<file path="config.mk">
export PLATFORM = asap7
export DESIGN_NAME = usb_fs_tx_serializer
export DESIGN_NICKNAME = d
export VERILOG_FILES = /design/src/rtl/usb_fs_tx_serializer.sv
export SDC_FILE = /design/constraint.sdc
export NUM_CORES = 1
export LEC_CHECK = 0
export BUFFER_PORTS_ARGS = -buffer_cell BUFx4_ASAP7_75t_R
export CORE_MARGIN = 0.5
export CORE_UTILIZATION = 30
export CORNER = WC
export DETAILED_ROUTE_END_ITERATION = 16
export GPL_TIMING_DRIVEN = 1
export HOLD_SLACK_MARGIN = 3.0
export PLACE_DENSITY_LB_ADDON = 0.1
export SYNTH_ARGS = -nofsm -noshare
export SYNTH_HDL_FRONTEND = slang
export SYNTH_SLANG_ARGS = --single-unit
</file>
<file path="constraint.sdc">
# times in ps, capacitances in fF
create_clock -name clock48 -period 760 [get_ports clock48]
set_clock_uncertainty 10 [all_clocks]
set_input_delay 114 -clock clock48 [delete_from_list [all_inputs] [get_ports clock48]]
set_output_delay 114 -clock clock48 [all_outputs]
set_load 2 [all_outputs]
</file>
<file path="src/rtl/usb_fs_tx_serializer.sv">
// usb_fs_tx_serializer: USB full-speed transmitter (SYNC, NRZI, bit stuffing, EOP).
// Define USB_TX_CRC16_EN to append CRC16 to DATA packets with a payload.
module usb_fs_tx_serializer #(
    parameter int CLOCKS_PER_BIT = 4,
    parameter int IPG_BITS       = 2
) (
    input  logic       clock48,
    input  logic       reset,
    input  logic [7:0] in_data,
    input  logic       in_last,
    input  logic       in_valid,
    output logic       in_ready,
    output logic       usb_dp_out,
    output logic       usb_dn_out,
    output logic       usb_oe,
    output logic       busy,
    output logic       tx_underrun
);

    typedef enum logic [2:0] {
        IDLE,
        SYNC,
        DATA,
        EOP_SE0,
        EOP_J,
        GAP
    } state_t;

    localparam logic [1:0] LAST_TICK = 2'(CLOCKS_PER_BIT - 1);
    localparam logic [2:0] LAST_GAP  = 3'(IPG_BITS - 1);

    state_t     state;
    logic [1:0] bit_cnt;
    logic [2:0] idx;
    logic [2:0] ones;
    logic [7:0] hold;
    logic [7:0] shift;
    logic       hold_last;
    logic       hold_full;
    logic       shift_last;

    logic strobe;
    logic stuff_now;
    logic sync_end;
    logic byte_end;
    logic go_pop;
    logic go_eop;
    logic go_urun;
    logic hold_pop;
    logic accept;
    logic do_emit;
    logic nxt_bit;

`ifdef USB_TX_CRC16_EN
    logic [15:0] crc;
    logic        crc_on;
    logic        pid_phase;
    logic [1:0]  crc_ph;
    logic        go_crc_lo;
    logic        go_crc_hi;

    function automatic logic [15:0] crc16_byte(
        input logic [15:0] c,
        input logic [7:0]  d
    );
        logic [15:0] r;
        r = c;
        for (int i = 0; i < 8; i++) begin
            if (r[0] ^ d[i])
                r = (r >> 1) ^ 16'hA001;
            else
                r = r >> 1;
        end
        return r;
    endfunction
`endif

    assign strobe    = (bit_cnt == LAST_TICK);
    assign stuff_now = (ones == 3'd6);
    assign sync_end  = strobe && (state == SYNC) && (idx == 3'd7);
    assign byte_end  = strobe && (state == DATA) && !stuff_now
                       && (idx == 3'd7);

    // Decide what happens when the current byte's last bit finishes.
    always_comb begin
        go_pop  = 1'b0;
        go_eop  = 1'b0;
        go_urun = 1'b0;
        if (byte_end) begin
            if (shift_last)
                go_eop = 1'b1;
            else if (hold_full)
                go_pop = 1'b1;
            else
                go_urun = 1'b1;
        end
`ifdef USB_TX_CRC16_EN
        go_crc_lo = byte_end && (crc_ph == 2'd0) && shift_last
                    && crc_on && !pid_phase;
        go_crc_hi = byte_end && (crc_ph == 2'd1);
        if ((crc_ph != 2'd0) || go_crc_lo) begin
            go_eop  = byte_end && (crc_ph == 2'd2);
            go_pop  = 1'b0;
            go_urun = 1'b0;
        end
`endif
    end

    assign hold_pop = sync_end || go_pop;
`ifdef USB_TX_CRC16_EN
    assign in_ready = (!hold_full || hold_pop) && (crc_ph == 2'd0);
`else
    assign in_ready = !hold_full || hold_pop;
`endif
    assign accept   = in_valid && in_ready;
    assign do_emit  = strobe && ((state == SYNC) ||
                      ((state == DATA) && !go_eop && !go_urun));

    // Select the logical value of the next bit placed on the line.
    always_comb begin
        nxt_bit = 1'b0;
        if (state == SYNC)
            nxt_bit = (idx == 3'd7) ? hold[0] : (idx == 3'd6);
        else if (stuff_now)
            nxt_bit = 1'b0;
        else if (idx != 3'd7)
            nxt_bit = shift[1];
        else if (go_pop)
            nxt_bit = hold[0];
`ifdef USB_TX_CRC16_EN
        else if (go_crc_lo)
            nxt_bit = ~crc[0];
        else if (go_crc_hi)
            nxt_bit = ~crc[8];
`endif
    end

    // Holding register, bit timing, NRZI line state and packet FSM.
    always_ff @(posedge clock48 or posedge reset) begin
        if (reset) begin
            state       <= IDLE;
            bit_cnt     <= 2'd0;
            idx         <= 3'd0;
            ones        <= 3'd0;
            hold        <= 8'd0;
            hold_last   <= 1'b0;
            hold_full   <= 1'b0;
            shift       <= 8'd0;
            shift_last  <= 1'b0;
            usb_oe      <= 1'b0;
            usb_dp_out  <= 1'b1;
            usb_dn_out  <= 1'b0;
            busy        <= 1'b0;
            tx_underrun <= 1'b0;
`ifdef USB_TX_CRC16_EN
            crc         <= 16'hFFFF;
            crc_on      <= 1'b0;
            pid_phase   <= 1'b0;
            crc_ph      <= 2'd0;
`endif
        end else begin
            tx_underrun <= 1'b0;

            if (accept) begin
                hold      <= in_data;
                hold_last <= in_last;
                hold_full <= 1'b1;
            end else if (hold_pop) begin
                hold_full <= 1'b0;
            end

            if (state == IDLE)
                bit_cnt <= 2'd0;
            else
                bit_cnt <= bit_cnt + 2'd1;

            if (do_emit) begin
                if (nxt_bit) begin
                    ones <= ones + 3'd1;
                end else begin
                    ones       <= 3'd0;
                    usb_dp_out <= usb_dn_out;
                    usb_dn_out <= usb_dp_out;
                end
            end

            unique case (state)
                IDLE: begin
                    if (hold_full) begin
                        state      <= SYNC;
                        usb_oe     <= 1'b1;
                        busy       <= 1'b1;
                        idx        <= 3'd0;
                        ones       <= 3'd0;
                        usb_dp_out <= 1'b0;
                        usb_dn_out <= 1'b1;
                    end
                end
                SYNC: begin
                    if (strobe) begin
                        if (idx == 3'd7) begin
                            state      <= DATA;
                            idx        <= 3'd0;
                            shift      <= hold;
                            shift_last <= hold_last;
`ifdef USB_TX_CRC16_EN
                            crc        <= 16'hFFFF;
                            crc_on     <= (hold[1:0] == 2'b11);
                            pid_phase  <= 1'b1;
                            crc_ph     <= 2'd0;
`endif
                        end else begin
                            idx <= idx + 3'd1;
                        end
                    end
                end
                DATA: begin
                    if (strobe && !stuff_now) begin
                        if (idx != 3'd7) begin
                            shift <= shift >> 1;
                            idx   <= idx + 3'd1;
                        end else if (go_pop) begin
                            shift      <= hold;
                            shift_last <= hold_last;
                            idx        <= 3'd0;
`ifdef USB_TX_CRC16_EN
                            crc        <= crc16_byte(crc, hold);
                            pid_phase  <= 1'b0;
                        end else if (go_crc_lo) begin
                            shift  <= ~crc[7:0];
                            idx    <= 3'd0;
                            crc_ph <= 2'd1;
                        end else if (go_crc_hi) begin
                            shift  <= ~crc[15:8];
                            idx    <= 3'd0;
                            crc_ph <= 2'd2;
`endif
                        end else if (go_eop || go_urun) begin
                            state       <= EOP_SE0;
                            idx         <= 3'd0;
                            usb_dp_out  <= 1'b0;
                            usb_dn_out  <= 1'b0;
                            tx_underrun <= go_urun;
                        end
                    end
                end
                EOP_SE0: begin
                    if (strobe) begin
                        if (idx == 3'd1) begin
                            state      <= EOP_J;
                            usb_dp_out <= 1'b1;
                            usb_dn_out <= 1'b0;
                        end else begin
                            idx <= idx + 3'd1;
                        end
                    end
                end
                EOP_J: begin
                    if (strobe) begin
                        state  <= GAP;
                        usb_oe <= 1'b0;
                        idx    <= 3'd0;
                    end
                end
                GAP: begin
                    if (strobe) begin
                        if (idx == LAST_GAP) begin
                            state <= IDLE;
                            busy  <= 1'b0;
                        end else begin
                            idx <= idx + 3'd1;
                        end
                    end
                end
                default: state <= IDLE;
            endcase
        end
    end

endmodule

</file>
**After elaboration in Yosys (flattened, before gate mapping)**

Index checks and enable logic that the tools add are counted.

- Register bits after elaboration: 35
- Latch bits: 0
- Memory bits (writable): 0
- Bits in read-only memories: 0
- Bits of input ports: 12
- Output and inout port bits: 6
- Memories kept: 0

- Add/sub/neg operators: 3
- $mul: 0
- Div/mod/pow operators: 0
- Order comparisons: 0
- Equality and inequality tests: 28
- Shift-type cells: 0
- Mux-type cells: 87
- Bitwise gates (word level): 0
- Reductions and logical operators: 31

Operators with widths:

| operator | count |
|---|---|
| $mux W3 | 26 |
| $mux W1 | 47 |
| $mux W8 | 5 |
| $ne A2 B2 Y1 const B | 12 |
| $pmux W3 S6 | 1 |
| $pmux W8 S2 | 1 |
| $eq A3 B3 Y1 const B | 5 |
| $pmux W3 S5 | 1 |
| $reduce_and A12 Y1 | 1 |
| $logic_and A1 B1 Y1 | 10 |
| $reduce_and A8 Y1 | 1 |
| $reduce_bool A2 Y1 | 4 |
| $add A3 B1 Y3 const B | 2 |
| $eq A3 B1 Y1 const B | 2 |
| $eq A3 B2 Y1 const B | 2 |
| $ne A2 B1 Y1 const B | 3 |
| $pmux W1 S2 | 3 |
| $pmux W1 S3 | 2 |
| $reduce_and A6 Y1 | 1 |
| $reduce_and A5 Y1 | 1 |
| $reduce_bool A5 Y1 | 1 |
| $logic_not A1 Y1 | 4 |
| $logic_or A1 B1 Y1 | 4 |
| $ne A4 B2 Y1 const B | 1 |
| other kinds (9) | 9 |

**Depth between registers and ports, before layout**

Gate-level depths: netlist of run 1.

- Depth after elaboration: 16
- Gate-level depth with buffers: 9
- Mapped depth without buffers: 6

**Worst setup path before layout of run 1**

OpenSTA, ideal clock, no wires.

- Path kind: register -> register
- Start: register idx[1]
- End: register hold_last
- Library setup time: 34.0 ps
- Arrival: 461.3 ps
- Required time: 716.0 ps
- Setup slack: 254.7 ps
- Cell stages (with the launch flop): 9
- Buffers on the path: 2
- Clock period less this slack: 505.3 ps
- Path through: DFFASRHQNx1 -> BUFx6f -> OR5x1 -> OR4x1 -> NAND2x1 -> OAI21x1 -> BUFx6f -> NAND2x1 -> OA21x2

- Longest elaborated chain between the ends: 6

Ends and longest elaborated chain:

| item | line | RTL |
|---|---|---|
| from (decl) | 34 | `logic [2:0] idx;` |
| from (signal assigned) | 213 | `idx <= idx + 3'd1;` |
| from (signal assigned) | 221 | `idx <= idx + 3'd1;` |
| from (signal assigned) | 254 | `idx <= idx + 3'd1;` |
| $eq A3 B3 Y1 (*) | 80, 82 |  |
| $logic_and A1 B1 Y1 | 82 | `&& (idx == 3'd7);` |
| $mux W1 | 89 | `if (byte_end) begin` |
| $logic_or A1 B1 Y1 (*) | 109 | `assign hold_pop = sync_end \|\| go_pop;` |
| $logic_or A1 B1 Y1 (*) | 113 | `assign in_ready = !hold_full \|\| hold_pop;` |
| $logic_and A1 B1 Y1 (*) | 115 | `assign accept = in_valid && in_ready;` |
| to (signal assigned) | 166 | `hold_last <= in_last;` |
| to (decl) | 38 | `logic hold_last;` |

Every way passes the cells marked *; elsewhere a longest branch is shown, timed or not.
A chain may end at the register's enable or synchronous reset.

**Worst setup path in the final report of run 1**

- Start: register idx[0]
- End: output port in_ready

- Longest elaborated chain between the ends: 5

Ends and longest elaborated chain:

| item | line | RTL |
|---|---|---|
| $eq A3 B3 Y1 (*) | 80, 82 |  |
| $logic_and A1 B1 Y1 | 82 |  |
| $mux W1 | 89 |  |
| $logic_or A1 B1 Y1 (*) | 109 |  |
| $logic_or A1 B1 Y1 (*) | 113 |  |
| to (decl) | 12 | `output logic in_ready,` |

Marked as above.

==> summary.md, run 1 <==
The run finished with clean final reports. Synthesis inferred 34 register bits. Setup repair after global routing left no endpoint under its margin.

The relative contribution of combinational cells to total power was 0.087. The net switching power of the design was 17.7 uW; the die outline area was 117 sq um. The M2 usage in global routing came out at 0.150.

The number of placed instances, taps included, is 319. The longest clock path from root to sink contains 2 buffers. The total overflow reported by the global router is 0. X dimension of the die: 10.8 um. The buffer cell driving the clock tree root was BUFx2. The share of the clock period used by the worst path after layout is 0.844, and the maximum vdd drop is 721 uV. The die is 10.8 um tall.

The register area is 12.9 sq um. For this design, the sink count on the clock tree is 34. In this run, post-CTS repair resized a total of 0 instances. For this block, the initial DRC count from the detailed router was 42. Buffers inserted during clock tree synthesis total 5. TritonCTS built the clock tree. The wire length of the first global-routing pass was 896 um; the pin count of the biggest net entering global routing was 23. The number of buffers inserted by port buffering was 17; the row count was 36. The clock period minus final worst setup slack works out to 642 ps. Adder and majority cell fraction of the synthesized area: 0. The net count of the finished layout is 266. The portion of total power attributed to the clock network was 0.416; the clock latency of the later-clocked register in the worst-skew pair was 78 ps. The tools report the number of hold-repair buffers added at the cts stage as 0. The mapped netlist covers 28.9 sq um. The run gives 237 um as the M2 layer wirelength in the final routing. The category of the critical setup timing path is reg -> out. Sorting the synthesized cells by area gives the leading types as DFFASRHQNx1 45%, OA21x2 6.7%, NAND2x1 6.7%, AND3x1 4.8%, AO21x1 4.5%. The share of the synthesized area in the top cell type is 0.446, and the via density per instance is 6.07.

For the data arrival time of the critical path, the log shows 518 ps. The number of instances in the synthesized netlist is 205, and the number of diodes is 0. After synthesis, the netlist uses 28 different library cells. The maximum fanout count along the critical path came out at 9. For the total track usage, the log shows 0.0622.

The share of synthesized cell area in and, or, nand and nor gates is 0.245, and the part of the total power dissipated in sequential elements is 0.497. Routability-driven placement finished with a final weighted congestion of 0.545. Count of filler cells inserted in the layout: 514. The count of H-tree levels built during CTS came out at 2. The detailed placement HPWL is 408 um, and the final hold violation count is 0. The initial standard-cell utilization of the core came out at 0.304. Post-CTS clock slew at the launch and capture registers of the worst setup and hold paths: 51 ps. The worst setup path is captured at an output pin. The final-layout worst hold slack came out at 47.9 ps.

The tools report the M4 usage in global routing as 0.0150. The run gives 1796 as the via count of the first global-routing pass. Internal power comes to 49.2 uW.

The logs give 14.1 sq um for the multi-input gate area in the final layout and 0 for the DRC violation count after routing. The power density of the placed cells works out to 1970 mW/mm^2. The logs give 95.0 sq um for the floorplan core area and 0.121 for the M3 global-route usage. The fmax is 1560 MHz. The final wirelength is 534 um, and the area fraction in compound gates after synthesis is 0.220. The worst setup path is launched from a flip-flop. The routed layout has 1985 vias. For the pin with the worst max-slew slack, the measured transition is 234 ps. The fraction of synthesized cell area in xor and xnor cells came out at 0.0222. Once detail routing completed, the nets flagged for antenna violations numbered 0.

The cell taking the most area after synthesis was DFFASRHQNx1. Count of maximum capacitance violations: 0. The M4 wirelength from detailed routing is 22 um, and the average footprint of a synthesized cell is 0.141 sq um. The logs give 0.269 for the max-slew headroom at the worst pin and 1 for the number of synthesis warnings.

The setup TNS is 0 ps, and the total I/O pin count is 18. The sequential fraction of the synthesis area came out at 0.446. After global routing, the most crowded layer is M2.

STA puts the critical path data required time at 636 ps. The number of max-slew violations in the final report was 0; the synthesis-to-layout area growth was 18.3%. The count of cells in the finished layout, fillers not included, comes to 327.

The analysis attributes to cell leakage a power of 0.402 uW. The fraction of final layout cells with drive strength greater than 1 was 0.298. The sum of M3 wire segment lengths after detailed routing is 264 um.

The switching power as a share of total power is 0.262, and the number of search-and-repair iterations in the first detailed-routing pass is 3. The class of the tightest hold or removal check is in -> async. Setup violations remaining at the end of the flow were counted as 0. Dividing the detail-routed wire length by the instance count gives 1.63 um.

After synthesis, the largest family of logic cells by area is simple AND/OR/NAND/NOR gates. The post-CTS repair timing setup buffer count is 0.
cell usage in the layout (no fill, tap or decap), drive strengths merged:
cell,count
AO211,1
NAND2,22
OAI21,9
AOI211,1
AO31,2
AND3,16
OA21,19
BUF,27
OR3,6
AND5,1
OR2,12
NOR2,5
AOI21,3
OR5,2
AO21,15
AO22,2
AO32,3
XNOR2,2
INV,21
XOR2,2
AND2,6
OA211,2
NOR3,1
DFFASRHQN,34
OR4,7
TIEHI,34
synth_stat cells:
cell type	instances
AO32x1	3
XNOR2x2	2
OR4x1	7
AO211x2	1
OA211x2	2
OR3x1	6
INVx1	19
OR2x2	12
AO31x2	2
NOR2x1	5
NAND2x1	22
BUFx6f	3
AND2x2	6
TIEHIx1	1
OR5x1	2
BUFx2	7
AO21x1	15
NOR3x1	1
AOI211x1	1
AO22x1	2
OA21x2	19
AND3x1	16
OAI21x1	9
DFFASRHQNx1	34
INVx2	2
XOR2x2	2
AOI21x1	3
AND5x1	1
flip-flops by register name, summed over array words and instances (netlist names):
name	count
usb_dp_out	1
hold_last	1
ones	3
tx_underrun	1
bit_cnt	2
usb_oe	1
shift	7
shift_last	1
hold	8
busy	1
hold_full	1
state	3
idx	3
usb_dn_out	1
routing by layer:
layer	share of wire	up-vias
M2	0.44	1144
M3	0.49	66
M7	0	-
M6	0	0
M4	0.041	12
M1	-	763
M5	0.019	0
path summary, 6_finish.rpt:
kind	from	to	slack, ps	depth (start not counted)
setup / recovery	idx[0]	in_ready	118	5
hold / removal	reset	bit_cnt[1]	48	2
setup reg to reg	idx[0]	hold[7]	196	6
hold reg to reg	shift[2]	shift[2]	71	1
max in group asynchronous	reset	ones[1]	547	3
min in group clock48	in_valid	hold_full	59	3
final cells by class:
cell class / instances / share of cell area
flip-flops and latches: 34 / 0.376
well taps: 72 / 0.0613
repair buffers: 19 / 0.0549
clock buffers: 8 / 0.0239
inverters: 21 / 0.0281
multi-input cells: 139 / 0.412
tie cells: 34 / 0.0434
worst max-delay path, stage by stage (launching register included):
cell	delay, ps
DFFASRHQNx1	149
OR5x1	96
OR4x1	84
NAND2x1	35
OR2x2	39
BUFx4	37
metrics by stage:
| stage | worst slack, ps | util | instance area [sq um] | total power (uW) |
|---|---|---|---|---|
| final | 118 | 0.360 | 34.2 | 67.3 |
| after global routing | 95.6 | 0.360 | 34.2 | 69.7 |
| after global placement | 193 | 0.352 | 33.4 | 40.4 |
| after floorplan | 255 | - | 30.4 | 38.6 |
| after detailed placement | 198 | 0.352 | 33.4 | 40.4 |
| after CTS | 112 | 0.360 | 34.2 | 68.3 |
power groups by stage:
stage / Clock [uW] / Sequential (uW) / Combinational, uW
finish: 28.0 / 33.4 / 5.88
global route: 29.8 / 33.6 / 6.31
CTS: 28.9 / 33.5 / 5.91
detailed placement: 0 / 34.5 / 5.90
global placement: 0 / 34.5 / 5.88
floorplan: 0 / 34.3 / 4.28
kinds of logic (layout without fill, tap and decap cells):
kind of cell | count (synthesis) | after routing
other | 1 | 34
AND/OR/NAND/NOR | 78 | 78
XOR/XNOR | 4 | 4
flip-flops | 34 | 34
buffers and inverters | 31 | 48
AO/OA/AOI/OAI | 57 | 57
(Power assumes the default switching activity.)
==> run 2, diff against run 1 <==
==> constraint.sdc (replaced) <==
# times in ps, capacitances in fF
create_clock -name clock48 -period 570 [get_ports clock48]
set_clock_uncertainty 10 [all_clocks]
set_input_delay 85.5 -clock clock48 [delete_from_list [all_inputs] [get_ports clock48]]
set_output_delay 85.5 -clock clock48 [all_outputs]
set_load 2 [all_outputs]
==> run 2 against run 1 <==
  * Combinational power increased by 32%
  * Worst setup slack got worse by 97 ps
  * Critical path depth increased by 1
  * Core utilization increased by 1.0 points
  * Die area unchanged
  * Design area increased by 2.8%
==> summary.md, run 2 (synthesized netlist as in run 1, its figures left out) <==
The data arrival time of the critical path is 453 ps (-64 ps). For the count of filler cells inserted in the layout, the log shows 486 (-5.4%). The count of H-tree levels built during CTS was 2 (unchanged). The number of buffers inserted by port buffering works out to 17 (unchanged). For this run, the top clock speed supported by timing is 1820 MHz. The post-CTS clock slew at the launch and capture registers of the worst setup and hold paths was 49 ps (-2 ps); the total track usage was 0.0640 (+0.00185). Leaving out fill and tap cells, the most frequent cells in the layout are 34 x DFFASRHQNx1, 34 x TIEHIx1, 22 x NAND2x1. The multi-input gate area in the final layout is 14.1 sq um (unchanged), and the x dimension of the die is 10.8 um (unchanged). The tools report the wire length of the first global-routing pass as 914 um (+2.0%). The flip-flop count of the largest register, all copies and words added is 8 (unchanged). The initial standard-cell utilization of the core came out at 0.304 (unchanged). The clock latency of the later-clocked register in the worst-skew pair is 76 ps (about the same), and the total I/O pin count is 18 (unchanged).

The number of max-slew violations in the final report was 0 (unchanged). The via density per instance works out to 5.90 (-2.9%). For the number of nets with antenna violations after routing, the log shows 0 (unchanged). In the final layout, the registers with the most flip-flops are hold x8, shift x7.

The tools report the internal power consumption as 65.6 uW (+33%). The DRC violation count after routing came out at 0 (unchanged). Weighted congestion reported at the end of routability-driven placement: 0.522 (-4.1%). The run gives 475 ps (-162 ps) as the required time at the worst-slack endpoint. The class of the tightest hold or removal check was in -> reg.

The detailed placement HPWL is 406 um (-0.64%), and the fraction of final layout cells with drive strength greater than 1 is 0.332 (+0.0341). The via count of the first global-routing pass is 1871 (+4.2%). The final cell count without fillers came out at 340 (+4.0%). The run gives 12.9 sq um (unchanged) as the register area.

The maximum fanout count along the critical path works out to 7 (-2). For the pin count of the biggest net entering global routing, the log shows 24 (+4.3%). The relative contribution of combinational cells to total power is 0.087 (about the same), and the portion of total power attributed to the clock network is 0.415 (about the same). The tools report the number of buffers created by CTS as 5 (unchanged). Subtracting the final worst setup slack from the clock period gives 549 ps. Setup TNS: 0 ps (unchanged).

The run finished with clean final reports. The logs give 0 (unchanged) for the final hold violation count and 0.424 uW (+5.7%) for the static leakage. The tools report the floorplan core area as 95.0 sq um (unchanged). The power density of the placed cells was 2540 mW/mm^2 (+29%); the net switching power of the design was 23.4 uW (+33%). The run gives 0.370 (+0.00998) as the post-layout utilization of the core. The number of setup violations in the final report was 0 (unchanged). The floorplan die height is 10.8 um (unchanged), and the post-layout total power is 89.5 uW (+33%). The row count is 36 (unchanged), and the number of buffers on the longest clock path is 2 (unchanged). For the maximum vdd drop, the log shows 872 uV (+21%).

Per-cell routed wire length: 1.61 um (-1.7%). The slew at the pin closest to its max-slew limit works out to 226 ps (-8.18 ps). The switching power as a share of total power was 0.262 (-0.000607).

The buffer cell driving the clock tree root is BUFx2. The overall via count from detail_route is 2005 (+1.0%). The run gives 0.498 (about the same) as the part of the total power dissipated in sequential elements. Top register by number of flip-flops: hold. The instance area at placement was 34.2 sq um (+2.4%).

The sum of M3 wire segment lengths after detailed routing was 263 um (-0.38%). Number of nets in the layout: 279 (+4.9%). TritonCTS built the clock tree. The tools report the M4 wirelength from detailed routing as 31 um (+41%). The tools report the kind of launch point of the worst setup path as a flip-flop.

Category of the critical setup timing path: reg -> out. The tools report the max-slew headroom at the worst pin as 0.294 (+0.0255). For the number of diodes, the log shows 0 (unchanged).

Setup repair after global routing left no endpoint under its margin. The sink count of the clock tree is 34 (unchanged), and the share of the clock period used by the worst path after layout is 0.963. The nature of the critical path endpoint was an output pin. The run gives 0 (unchanged) as the total overflow reported by the global router. The die outline area is 117 sq um (unchanged). The number of search-and-repair iterations in the first detailed-routing pass is 2 (-1). The number of violations reported at the end of detailed-routing iteration 0 was 16 (-62%); the number of cells in the design after placement was 330 (+3.4%). The logs give 0 (unchanged) for the count of maximum capacitance violations and 546 um (+2.2%) for the final wirelength. From synthesis to final layout, the design area changed by 21.6%. The run gives 0 (unchanged) as the number of hold-repair buffers added at the cts stage. The tools report the area of all placed cells without fillers as 35.2 sq um (+2.8%). The run gives 240 um (+1.3%) as the M2 layer wirelength in the final routing.
run 2: cell count changes in the layout (fill, tap and decap cells not counted), sizes merged:
cell  before  now
BUF       27   40
run 2: cell type report:
type,instances,share of cell area
Clock buffer,8,0.0232
Timing Repair Buffer,32,0.0804
Tie cell,34,0.0423
Inverter,21,0.0274
Tap cell,72,0.0597
Sequential cell,34,0.366
Multi-Input combinational cell,139,0.401
run 2: stage by stage:
stage / setup WS [ps] / hold slack [ps]
2_1_floorplan: 64.7 / 67.4
3_3_place_gp: 68.6 / 70.0
3_5_place_dp: 59.9 / 71.9
4_1_cts: 9.40 / 26.1
5_1_grt: 2.60 / 21.8
6_report: 21.3 / 29.7
run 2: final timing paths:
kind	startpoint	to	slack, ps	cells after the start
worst min register to register	shift[4]	shift[4]	70	1
worst min-delay path	in_valid	hold_full	30	3
min in group asynchronous	reset	state[0]	39	2
worst max register to register	state[0]	shift[6]	57	6
max in group asynchronous	reset	shift_last	373	3
worst max-delay path	idx[1]	in_ready	21	6
run 2: critical path, stage by stage (launching register included):
cell	delay [ps]
DFFASRHQNx1	103
BUFx2	53
OR2x2	45
NOR2x1	19
AND5x1	72
OR2x2	45
BUFx4	38
run 2: per-layer routing:
layer	GRT usage	share of wire	up-vias
M7	0	0	-
M5	0.0166	0.018	0
M3	0.122	0.48	79
M6	0	0	0
M2	0.156	0.44	1124
M1	-	-	789
M4	0.0179	0.057	13
run 2: what timing repair did:
item,CTS,global route
setup buffers,1,1
setup endpoints to repair,1,1
pin swaps,0,1
gates resized for setup,0,0
run 2: power groups by stage:
stage          logic, uW  clock network, uW  registers (uW)
2_1_floorplan       5.60                  0            45.7
3_3_place_gp        7.79                  0            46.0
3_5_place_dp        7.86                  0            45.9
4_1_cts             7.87               38.2            44.6
5_1_grt             8.39               39.9            44.7
6_report            7.79               37.2            44.6
==> run 3, diff against run 2 <==
--- a/config.mk
+++ b/config.mk
@@ -13,6 +13,7 @@
 export GPL_TIMING_DRIVEN = 1
 export HOLD_SLACK_MARGIN = 3.0
 export PLACE_DENSITY_LB_ADDON = 0.1
+export RECOVER_POWER = 25
 export SYNTH_ARGS = -nofsm -noshare
 export SYNTH_HDL_FRONTEND = slang
 export SYNTH_SLANG_ARGS = --single-unit
==> run 3 against run 2 <==
  * Power barely moved
  * Register-to-register slack barely moved
  * Critical path type unchanged
  * Via count did not move
  * Critical path depth did not move
  * Die area did not move
  * Count of clock-buffer cells in the layout did not move
  * Hold slack did not move
  * Routed wire length did not move
  * First-iteration DRC count did not move
  * Critical endpoint unchanged
  * Non-clock buffer count did not move
  * Highest routed layer unchanged
  * Sequential power barely moved
  * Largest power group unchanged
  * Global-route usage did not move
==> summary.md, run 3 (synthesized netlist as in run 1, its figures left out) <==
The internal power consumption is 65.7 uW (about the same). Leaving out fill and tap cells, the most frequent cells in the layout are 34 x DFFASRHQNx1, 34 x TIEHIx1, 22 x NAND2x1. The worst setup path is captured at an output pin. For the clock latency of the later-clocked register in the worst-skew pair, the log shows 76 ps (about the same). The total track usage is 0.0640 (unchanged), and the fraction of final layout cells with drive strength greater than 1 is 0.328 (-0.00373). Top register by number of flip-flops: hold.

The total overflow reported by the global router came out at 0 (unchanged). The synthesis-to-layout area growth was 21.6% (about the same). The per-cell routed wire length is 1.61 um (unchanged).

The number of max-slew violations in the final report is 0 (unchanged), and the number of buffers inserted by port buffering is 17 (unchanged). The maximum fanout count along the critical path was 7 (unchanged); the detailed placement HPWL was 406 um (unchanged). The M4 wirelength from detailed routing came out at 31 um (unchanged). The signal on the critical path passes through BUFx2 -> OR2x2 -> NOR2x1 -> AND5x1 -> OR2x2 -> BUFx4. The logs give 2 (unchanged) for the number of buffers on the longest clock path and 1871 (unchanged) for the via count of the first global-routing pass.

The number of diodes is 0 (unchanged). The flip-flop count of the largest register, all copies and words added was 8 (unchanged); the part of the total power dissipated in sequential elements was 0.498 (about the same). The critical path in this run is classified as reg -> out.

The tools report the number of nets with antenna violations after routing as 0 (unchanged). The run gives 12.9 sq um (unchanged) as the register area. The most numerous cell type found on the critical path is OR2x2. The run gives 23.4 uW (about the same) as the net switching power of the design.

The setup TNS is 0 ps (unchanged), and the final wirelength is 546 um (unchanged). The max-slew headroom at the worst pin was 0.00617 (-0.288). The final cell count without fillers came out at 340 (unchanged).

The tools report the initial standard-cell utilization of the core as 0.304 (unchanged). The sink count of the clock tree is 34 (unchanged), and the relative contribution of combinational cells to total power is 0.087 (about the same). The logs give 0.424 uW (about the same) for the static leakage and 2 (unchanged) for the number of search-and-repair iterations in the first detailed-routing pass. The switching power as a share of total power came out at 0.262 (about the same).

The number of buffers created by CTS came out at 5 (unchanged). The clock period minus final worst setup slack is 549 ps (unchanged). The x dimension of the die is 10.8 um (unchanged). The largest stage delay on the critical path was 103 ps (about the same). The largest registers in the layout are hold x8, shift x7. Post-CTS clock slew at the launch and capture registers of the worst setup and hold paths: 49 ps (about the same).

The multi-input gate area in the final layout is 14.1 sq um (unchanged), and the via density per instance is 5.90 (unchanged). The tools report the number of setup violations in the final report as 0 (unchanged). The logs give 872 uV (about the same) for the maximum vdd drop and 0 (unchanged) for the final hold violation count. The logs give 18 (unchanged) for the total I/O pin count and 16 (unchanged) for the number of violations reported at the end of detailed-routing iteration 0.

The fmax is 1820 MHz (unchanged). The overall via count from detail_route is 2005 (unchanged), and the weighted congestion reported at the end of routability-driven placement is 0.522 (unchanged). The share of the clock period used by the worst path after layout was 0.963 (unchanged); the die outline area was 117 sq um (unchanged).

Library cell contributing the largest single delay on the critical path: DFFASRHQNx1. STA classifies the critical path startpoint as a flip-flop. The required time at the worst-slack endpoint came out at 475 ps (about the same). The flow ran to the end, and the final reports show no timing, DRC or antenna violations. The pin count of the biggest net entering global routing was 24 (unchanged).

For the sum of M3 wire segment lengths after detailed routing, the log shows 263 um (unchanged). The run gives 279 (unchanged) as the number of nets in the layout. The count of filler cells inserted in the layout is 487 (+0.21%), and the DRC violation count after routing is 0 (unchanged). The count of H-tree levels built during CTS is 2 (unchanged). TritonCTS built the clock tree. The logs give 95.0 sq um (unchanged) for the floorplan core area and 914 um (unchanged) for the wire length of the first global-routing pass. The slew at the pin closest to its max-slew limit was 318 ps (+92.2 ps); the data arrival time of the critical path was 453 ps (about the same). The number of cells in the design after placement is 330 (unchanged), and the power density of the placed cells is 2550 mW/mm^2 (about the same).

CTS placed an instance of BUFx2 at the clock tree root. The logs give 36 (unchanged) for the row count and 0.415 (about the same) for the portion of total power attributed to the clock network. The worst hold path belongs to the class in -> reg. For the count of maximum capacitance violations, the log shows 0 (unchanged).

The M2 layer wirelength in the final routing is 240 um (unchanged), and the floorplan die height is 10.8 um (unchanged). Setup repair after global routing left no endpoint under its margin.
[run 3: metal layers]
layer  up-vias  global-route usage  share of wire
M1         789                   -              -
M2        1124               0.156           0.44
M3          79               0.122           0.48
M4          13              0.0179          0.057
M5           0              0.0166          0.018
M6           0                   0              0
M7           -                   0              0
[run 3: final timing paths]
kind                          start         end  slack (ps)  depth (start not counted)
min                        in_valid   hold_full          30                          3
max reg2reg                state[0]    shift[6]          57                          6
min reg2reg                shift[4]    shift[4]          70                          1
max in group asynchronous     reset  shift_last         288                          3
max                          idx[1]    in_ready          21                          6
min in group asynchronous     reset    state[0]          87                          2
[run 3: per-stage QoR]
| step | utilization | setup WS, ps | hold WS [ps] | cell area (sq um) | total power (uW) |
|---|---|---|---|---|---|
| after floorplan | - | 64.7 | 67.4 | 30.4 | 51.3 |
| after global placement | 0.360 | 68.6 | 70.0 | 34.2 | 53.8 |
| after detailed placement | 0.360 | 59.9 | 71.9 | 34.2 | 53.8 |
| after CTS | 0.370 | 9.40 | 26.1 | 35.1 | 90.6 |
| after global routing | 0.370 | 2.60 | 21.8 | 35.2 | 93.0 |
| final | 0.370 | 21.3 | 29.7 | 35.2 | 89.5 |
[run 3: critical path: cells and delay by family (launching register included)]
kind / cells / cell delay (ps)
buffers and inverters: 2 / 91
and+or+nand+nor: 4 / 181
DFF: 1 / 103
[run 3: area by class of cell]
class,count,area share
Tie cell,34,0.0423
Inverter,21,0.0269
Sequential cell,34,0.366
Clock buffer,8,0.0232
Timing Repair Buffer,32,0.0804
Multi-Input combinational cell,139,0.401
Tap cell,72,0.0597
[run 3: power by group through the flow]
stage	Clock [uW]	Sequential [uW]	Combinational, uW
global route	39.9	44.7	8.37
global placement	0	46.0	7.79
floorplan	0	45.7	5.60
CTS	38.2	44.6	7.87
finish	37.2	44.6	7.77
detailed placement	0	45.9	7.86
[run 3: repair_timing]
action,in CTS,in global routing
hold buffers,0,0
pin swaps,0,1
resized for setup,0,0
setup buffers,1,1
setup endpoints to repair,1,1
